## src/rtl/cpu_sequencer_pkg.sv

```systemverilog
// Shared definitions for the 9-bit-ISA control sequencer: state encoding, widths,
// the Ack opcode and a saturating increment used by the optional perf counters.
package cpu_sequencer_pkg;
   localparam int          kPcW      = 10;
   localparam int          kInstrW   = 9;
   localparam int          kCntW     = 16;
   localparam logic [8:0]  kAckInstr = 9'h1FF;

   typedef enum logic [2:0] {
      IDLE, FETCH, EXEC, MEM, WB, HALT, ERROR
   } seq_state_t;

   function automatic logic [kCntW-1:0] sat_inc(input logic [kCntW-1:0] v);
      return (v == {kCntW{1'b1}}) ? v : v + kCntW'(1);
   endfunction
endpackage

```

## src/rtl/cpu_sequencer_mem_wait_timer.sv

```systemverilog
// Clear/enable 8-bit wait counter; expired_o flags that the current cycle is the
// MEM_TIMEOUT-th enabled cycle since the last clear (latency 0, no backpressure).
module mem_wait_timer #(
   parameter int MEM_TIMEOUT = 15
) (
   input  logic Clk,
   input  logic Reset,
   input  logic clr_i,
   input  logic en_i,
   output logic expired_o
);
   logic [7:0] cnt_q, cnt_d;

   always_ff @(posedge Clk or negedge Reset) begin
      if (!Reset) cnt_q <= '0;
      else        cnt_q <= cnt_d;
   end

   always_comb begin
      cnt_d = cnt_q;
      if (clr_i)                         cnt_d = '0;
      else if (en_i && cnt_q != 8'hFF)   cnt_d = cnt_q + 8'd1;
   end

   // cnt_q holds the number of completed wait cycles, so +1 names the current one
   assign expired_o = ({1'b0, cnt_q} + 9'd1) >= 9'(MEM_TIMEOUT);
endmodule

```

## src/rtl/cpu_sequencer.sv

```systemverilog
// Multi-cycle FETCH/EXEC/MEM/WB sequencer owning PC and IR; ALU 2 cycles, store 3+N, load 4+N.
// Optional perf counters are built only when SEQ_PERF_CNT_EN is defined.
module cpu_sequencer
   import cpu_sequencer_pkg::*;
#(
   parameter int PC_W        = kPcW,
   parameter int INSTR_W     = kInstrW,
   parameter int MEM_TIMEOUT = 15
) (
   input  logic               Clk,
   input  logic               Reset,
   input  logic               Start,
   input  logic [PC_W-1:0]    StartAddr,
   input  logic [INSTR_W-1:0] Instruction,
   input  logic               BranchEn,
   input  logic               Jump,
   input  logic               LoadInst,
   input  logic               MemWrEn,
   input  logic               RegWrEn,
   input  logic               Ack,
   input  logic               CondFlag,
   input  logic [PC_W-1:0]    BrTarget,
   input  logic               MemReady,
   output logic [PC_W-1:0]    ProgCtr,
   output logic [INSTR_W-1:0] IR,
   output logic               RegWrStrobe,
   output logic               MemRdReq,
   output logic               MemWrStrobe,
   output logic               Busy,
   output logic               Done,
   output logic               TimeoutErr,
   output logic [15:0]        InstrCount,
   output logic [15:0]        CycleCount
);
   seq_state_t         state_q, state_d;
   logic [PC_W-1:0]    pc_q, pc_d, pc_next;
   logic [INSTR_W-1:0] ir_q, ir_d;
   logic               start_ok, mem_expired;

   mem_wait_timer #(.MEM_TIMEOUT(MEM_TIMEOUT)) u_timer (
      .Clk       (Clk),
      .Reset     (Reset),
      .clr_i     (state_q == EXEC),
      .en_i      (state_q == MEM),
      .expired_o (mem_expired)
   );

   always_ff @(posedge Clk or negedge Reset) begin
      if (!Reset) begin
         state_q <= IDLE;
         pc_q    <= '0;
         ir_q    <= '0;
      end else begin
         state_q <= state_d;
         pc_q    <= pc_d;
         ir_q    <= ir_d;
      end
   end

   assign start_ok = Start && (state_q == IDLE || state_q == HALT || state_q == ERROR);
   assign pc_next  = (Jump || (BranchEn && CondFlag)) ? BrTarget : pc_q + PC_W'(1);

   always_comb begin
      state_d = state_q;
      pc_d    = pc_q;
      ir_d    = ir_q;
      case (state_q)
         IDLE, HALT, ERROR: begin
            if (Start) begin
               pc_d    = StartAddr;
               state_d = FETCH;
            end
         end
         FETCH: begin
            ir_d    = Instruction;
            state_d = EXEC;
         end
         EXEC: begin
            if (Ack)                      state_d = HALT;
            else if (LoadInst || MemWrEn) state_d = MEM;
            else begin
               pc_d    = pc_next;
               state_d = FETCH;
            end
         end
         MEM: begin
            // a completion on the final allowed cycle still wins over the timeout
            if (MemReady) begin
               if (LoadInst) state_d = WB;
               else begin
                  pc_d    = pc_next;
                  state_d = FETCH;
               end
            end else if (mem_expired) begin
               state_d = ERROR;
            end
         end
         WB: begin
            pc_d    = pc_q + PC_W'(1);
            state_d = FETCH;
         end
         default: state_d = IDLE;
      endcase
   end

   always_comb begin
      RegWrStrobe = 1'b0;
      MemRdReq    = 1'b0;
      MemWrStrobe = 1'b0;
      Busy        = 1'b0;
      Done        = 1'b0;
      TimeoutErr  = 1'b0;
      case (state_q)
         FETCH: Busy = 1'b1;
         EXEC: begin
            Busy        = 1'b1;
            RegWrStrobe = RegWrEn && !Ack && !LoadInst && !MemWrEn;
         end
         MEM: begin
            Busy        = 1'b1;
            MemRdReq    = LoadInst;
            MemWrStrobe = MemWrEn;
         end
         WB: begin
            Busy        = 1'b1;
            RegWrStrobe = 1'b1;
         end
         HALT:    Done       = 1'b1;
         ERROR:   TimeoutErr = 1'b1;
         default: ;
      endcase
   end

   assign ProgCtr = pc_q;
   assign IR      = ir_q;

`ifdef SEQ_PERF_CNT_EN
   logic [15:0] icnt_q, icnt_d, ccnt_q, ccnt_d;

   always_ff @(posedge Clk or negedge Reset) begin
      if (!Reset) begin
         icnt_q <= '0;
         ccnt_q <= '0;
      end else begin
         icnt_q <= icnt_d;
         ccnt_q <= ccnt_d;
      end
   end

   always_comb begin
      icnt_d = icnt_q;
      ccnt_d = ccnt_q;
      if (start_ok) begin
         icnt_d = '0;
         ccnt_d = '0;
      end else begin
         if (state_q == FETCH) icnt_d = sat_inc(icnt_q);
         if (Busy)             ccnt_d = sat_inc(ccnt_q);
      end
   end

   assign InstrCount = icnt_q;
   assign CycleCount = ccnt_q;
`else
   logic unused_start_ok;
   assign unused_start_ok = start_ok;
   assign InstrCount      = '0;
   assign CycleCount      = '0;
`endif
endmodule

```

## config.mk

```make
export PLATFORM = asap7
export DESIGN_NAME = cpu_sequencer
export DESIGN_NICKNAME = d
export VERILOG_FILES = /design/src/rtl/cpu_sequencer_pkg.sv /design/src/rtl/cpu_sequencer_mem_wait_timer.sv /design/src/rtl/cpu_sequencer.sv
export SDC_FILE = /design/constraint.sdc
export NUM_CORES = 1
export LEC_CHECK = 0
export BUFFER_PORTS_ARGS = -buffer_cell BUFx4_ASAP7_75t_R
export CAP_MARGIN = 20
export CORE_MARGIN = 1.5
export CORE_UTILIZATION = 55
export CORNER = BC
export CTS_CLUSTER_DIAMETER = 10
export DETAILED_ROUTE_END_ITERATION = 10
export PLACE_DENSITY = 0.91
export SLEW_MARGIN = 20
export SYNTH_ARGS = -nofsm -noshare
export SYNTH_HDL_FRONTEND = slang
export SYNTH_SLANG_ARGS = --single-unit
```

## constraint.sdc

```tcl
# times in ps, capacitances in fF
create_clock -name Clk -period 440 [get_ports Clk]
set_input_delay 22 -clock Clk [delete_from_list [all_inputs] [get_ports Clk]]
set_output_delay 22 -clock Clk [all_outputs]
set_load 10 [all_outputs]
```

# ---- Word-level counts from Yosys, hierarchy flattened
# Index checks and enable logic that the tools add are counted.
dict set report totals {
  output_inout_bits 57
  regBits 30
  elab_cells 60
  inputBits 40
}
dict set report op_classes {
  eq_ne 13
  magnitude_cmp 1
  reduce_logical 17
  addsub 3
  muxes 22
}
# operator count
set ops {}
lappend ops {{10-bit 2-to-1 mux} 6}
lappend ops {{10-bit one-hot mux with 4 select lines} 1}
lappend ops {{8-bit 2-to-1 mux} 2}
lappend ops {{3-bit 2-to-1 mux} 5}
lappend ops {{3-bit one-hot mux with 5 select lines} 1}
lappend ops {{10-bit by 1-bit adder with 10-bit output, second input constant} 1}
lappend ops {{2-bit != test, second input constant} 5}
lappend ops {{8-bit by 1-bit adder with 9-bit output, second input constant} 1}
lappend ops {{3-bit equality test, second input constant} 3}
lappend ops {{9-bit by 4-bit >= comparator with 1-bit output, second input constant} 1}
lappend ops {{8-bit by 1-bit adder with 8-bit output, second input constant} 1}
lappend ops {{8-bit != test, second input constant} 1}
lappend ops {{3-bit by 2-bit equality test with 1-bit output, second input constant} 2}
lappend ops {{6-bit AND reduction} 1}
lappend ops {{1-bit logical AND} 5}
lappend ops {{1-bit 2-to-1 mux} 5}
lappend ops {{4-bit nonzero test} 1}
lappend ops {{4-bit OR reduction} 1}
lappend ops {{3-bit by 1-bit equality test with 1-bit output, second input constant} 1}
lappend ops {{1-bit zero test} 3}
lappend ops {{3-bit zero test} 1}
lappend ops {{3-bit != test, second input constant} 1}
lappend ops {{3-bit OR reduction} 1}
lappend ops {{1-bit logical OR} 2}
lappend ops {{other kinds (4)} 4}

# ---- Depth between registers and ports, before layout
dict set report depth {
  word_depth 6
  mapped_depth 7
  mapped_depth_nobuf 5
}

# ---- Cells and area by module
# Synthesis repeated with hierarchy kept, for this count alone.
dict set report hier_totals {
  cells_unflattened 260
  hier_area_um2 32.849
}
# module seq_area_each_um2 cells_each n_inst area_each_um2
set modules_own_cells {}
lappend modules_own_cells {cpu_sequencer 8.340 208 1 25.763}
lappend modules_own_cells {mem_wait_timer 3.033 52 1 7.086}

# ---- Least setup slack after synthesis
# No wires, ideal clock.
dict set report synth_path {
  path_kind {flip-flop to flip-flop}
  start {register u_timer.cnt_q[0]}
  end {register u_timer.cnt_q[2]}
  synth_period_minus_slack_ps 186.9
  setup_ps 14.8
  required_time_ps 425.2
  n_path_buf 0
  path_stages_with_launch 6
  setup_slack_ps 253.1
  arrival_ps 172.1
  cell_sequence {DFFASRHQNx1 > OR4x2 > OR3x2 > NAND2x2 > OR4x2 > AND3x2}
}
dict set report synth_between {
  elab_chain_cells 3
  word_cells_on_any_way 6
  classes_between {add/sub: 1; eq/ne: 1; mux: 2; reduce/logical: 2}
}
# item line_no
set synth_lines {}
lappend synth_lines {{start: declaration} cpu_sequencer_mem_wait_timer.sv:12} ;# logic [7:0] cnt_q, cnt_d;
lappend synth_lines {{start signal: assignment} cpu_sequencer_mem_wait_timer.sv:16} ;# else cnt_q <= cnt_d;
lappend synth_lines {{8-bit by 1-bit adder with 8-bit output / 8-bit != test (equally long branches)} cpu_sequencer_mem_wait_timer.sv:22} ;# else if (en_i && cnt_q != 8'hFF) cnt_d = cnt_q + 8'd1;
lappend synth_lines {{8-bit 2-to-1 mux / 1-bit logical AND (equally long branches)} cpu_sequencer_mem_wait_timer.sv:22}
lappend synth_lines {{8-bit 2-to-1 mux / 2-bit nonzero test (equally long branches)} -}
# Parallel ways exist; a longest one is shown, timed or not. The select of a mux whose other input is x is not followed.
# A chain may end at the register's enable or synchronous reset.

# ---- Worst setup path in the final report
dict set report layout_path {
  start {register state_q[0]}
  end {output port Busy}
}
dict set report layout_between {
  elab_chain_cells 3
  word_cells_on_any_way 6
  classes_between {eq/ne: 4; mux: 1; reduce/logical: 1}
}
# item line_no
set layout_lines {}
lappend layout_lines {{start: declaration} cpu_sequencer.sv:35} ;# seq_state_t state_q, state_d;
lappend layout_lines {{start signal: assignment} cpu_sequencer.sv:54} ;# state_q <= state_d;
lappend layout_lines {{3-bit equality test (tied with other cells)} cpu_sequencer.sv:113} ;# case (state_q)
lappend layout_lines {{4-bit OR reduction (no line) *} -}
lappend layout_lines {{1-bit 2-to-1 mux *} cpu_sequencer.sv:113}
lappend layout_lines {{end: declaration} cpu_sequencer.sv:29} ;# output logic Busy,
# Mark *: on every way between the ends. The rest lies on a longest branch, timed or not.

==> impl_metrics.env <==
export IMPL_min_delay_start="StartAddr[0]"
export IMPL_coreArea_um2=55.5
export IMPL_slew_violations=0
export IMPL_htreeDepth=2
export IMPL_clkSinkCount=30
export IMPL_die_w_um=10.6
export IMPL_p_clk_frac=0.071
export IMPL_wirelength_um=758
export IMPL_timing_rr_start="state_q[1]"
export IMPL_crit_start="state_q[0]"
export IMPL_worst_hold_slack_ps=3.35
export IMPL_drv_cap=0
export IMPL_cp_data_required_time_ps=418
export IMPL_dr_first_iter_drc_count=69
export IMPL_leakage_uw=0.0203
export IMPL_clock_path_buffers=2
export IMPL_insertion_delay_ps=39
export IMPL_p_seq_frac=0.252
export IMPL_drive_gt1_frac=0.376
export IMPL_crit_path_max_fanout=20
export IMPL_period_minus_slack_ps=283
export IMPL_slowest_stage="DFFASRHQNx1"
export IMPL_cts_tree="done"
export IMPL_finalWeightedCongestion=0.551
export IMPL_grt_pass1_wl_um=1180
export IMPL_syn_to_final_growth_pct=27.3
export IMPL_hpwlAfterDp_um=604
export IMPL_path_clk_slew_ps=25
export IMPL_hold_violations=0
export IMPL_async_flop_share=1.00
export IMPL_diodes=0
export IMPL_grt_pass1_vias=2356
export IMPL_start_util=0.578
export IMPL_pwr_share_comb=0.678
export IMPL_grt_usage=0.0817
export IMPL_worstSetupEndpointType="output pin"
export IMPL_synth_top_area_frac=0.355
export IMPL_wire_per_inst_um=1.87
export IMPL_ir_drop_mv=4.83
export IMPL_min_period_over_period=0.643
export IMPL_grt_setup_unrepaired="false"
export IMPL_ios=97
export IMPL_yosys_warnings=1
export IMPL_setup_violations=0
export IMPL_synth_seq_cells=30
export IMPL_cts_root_buffer="BUFx2"
export IMPL_worst_pin_slew_ps=124
export IMPL_power_density_nw_per_um2=21200
export IMPL_grt_ovfl_total=0
export IMPL_power_internal_uw=422
export IMPL_yosys_most_used_dff="DFFASRHQNx1"
export IMPL_fmax_mhz=3530
export IMPL_netlist_area_um2=32.1
export IMPL_yosys_top_cells_area="DFFASRHQNx1, BUFx2, NOR2x1"
export IMPL_cp_slowest_stage_delay_ps=78
export IMPL_worst_slack_ps=157
export IMPL_seq_area_frac_synth=0.355
export IMPL_drt_m2_wl_um=248
export IMPL_arrival_ps=261
export IMPL_drc=0
export IMPL_synth_common_cells="BUFx2, DFFASRHQNx1, INVx1"
export IMPL_p_sw_uw=445
export IMPL_synth_top_area_cell="DFFASRHQNx1"
export IMPL_ys_types=44
export IMPL_nNetsFinal=390
export IMPL_min_path_type="input port to flop"
export IMPL_grt_max_degree=31
export IMPL_postSynthAreaPerCell_um2=0.128
export IMPL_finalPower_uw=867
export IMPL_via_count=2559
export IMPL_die_h_um=10.6
export IMPL_route_m4_wl_um=99
export IMPL_antenna_left=0
export IMPL_yosys_cell_count_top_type="BUFx2"
export IMPL_synth_cells=250
export IMPL_die_area_um2=113
export IMPL_swShare=0.513
export IMPL_first_pass_iters=2
export IMPL_final_setup_tns_ps=0
export IMPL_cp_top_family="simple AND/OR/NAND/NOR gates"
export IMPL_numCtsBuffers=5
export IMPL_pre_cts_slack_ps=206
export IMPL_start_kind="flop"
export IMPL_path_cells="INVx2 -> AND3x1 -> OR3x1 -> BUFx4"
export IMPL_routed_wl_m3_um=345
export IMPL_critPathBufInv=2
export IMPL_worstSetupPathType="flop to output pin"
export IMPL_relSlewSlack=0.612
export IMPL_rows=27
export IMPL_avgViaCountPerCell=6.32
export IMPL_highest_layer="M5"
export IMPL_worst_clock_skew_ps=4.01
export IMPL_portBuffers=64
export IMPL_status="finished, final reports clean"
==> metrics by stage <==
step | utilization | instances | area, um^2
5_1_grt | 0.736 | 405 | 40.8
4_1_cts | 0.734 | 404 | 40.8
2_1_floorplan | - | 310 | 34.7
3_5_place_dp | 0.710 | 386 | 39.4
3_3_place_gp | 0.710 | 386 | 39.4
6_report | 0.736 | 405 | 40.8
==> kinds of logic after synthesis <==
group / share of synthesized area
compound gates: 0.238
xor+xnor: 0.0150
buf+inv: 0.149
flops: 0.355
other cells: 0.00273
simple gates: 0.241
==> worst register-to-register path, stage delays in order (launching register included) <==
cell and delay (ps):
DFFASRHQNx1 73, INVx2 27, NAND2x1 18, AO221x1 50
NAND2x2 29, AO22x2 21
==> sequential cells by signal, summed over array words and instances (netlist names) <==
| register | count |
|---|---|
| ProgCtr | 10 |
| state_q | 3 |
| u_timer.cnt_q | 8 |
| IR | 9 |
==> layout by cell type (no fill, tap or decap), drive strengths merged, types with 5 or more instances in the layout <==
| master | instances |
|---|---|
| AO22 | 14 |
| NOR2 | 20 |
| AND3 | 12 |
| BUF | 80 |
| AO32 | 6 |
| TIELO | 32 |
| INV | 33 |
| AO21 | 18 |
| OR4 | 6 |
| NAND2 | 7 |
| TIEHI | 30 |
| OR3 | 13 |
| DFFASRHQN | 30 |
| AND2 | 11 |
| AO222 | 5 |
| OA21 | 7 |
==> power groups by stage <==
stage	logic, uW	registers [uW]	clock network, uW
after global placement	578	220	0
final	588	218	61.2
after global routing	607	222	64.0
after CTS	588	217	61.2
after floorplan	520	195	0
after detailed placement	585	220	0
==> worst paths after layout <==
| path | endpoint | slack, ps | cells past startpoint |
|---|---|---|---|
| min reg2reg | u_timer.cnt_q[7] | 42 | 1 |
| min in group asynchronous | u_timer.cnt_q[4] | 11 | 3 |
| min | ProgCtr[0] | 3 | 3 |
| max in group asynchronous | state_q[2] | 411 | 3 |
| max reg2reg | ProgCtr[8] | 208 | 5 |
| max | Busy | 157 | 4 |
==> metal layers <==
layer / GRT usage / up-vias
M6: 0 / 0
M5: 0.0367 / 0
M2: 0.167 / 1320
M3: 0.160 / 206
M4: 0.0373 / 56
M7: 0 / -
M1: - / 977
==> repair_timing <==
item	4_1_cts	5_1_grt
hold buffers	10	1
resized for setup	0	0
setup buffers	0	0
hold endpoints to repair	39	1
==> cell type report <==
| cell class | instances | area (um^2) |
|---|---|---|
| multi-input combinational | 146 | 15.8 |
| clock buffer | 5 | 0.365 |
| fill | 311 | 14.7 |
| clock inverter | 3 | 0.248 |
| tie | 62 | 2.71 |
| timing repair buffer | 75 | 7.33 |
| tap | 54 | 1.57 |
| sequential | 30 | 11.4 |
| inverter | 30 | 1.39 |
(Power assumes the default switching activity.)
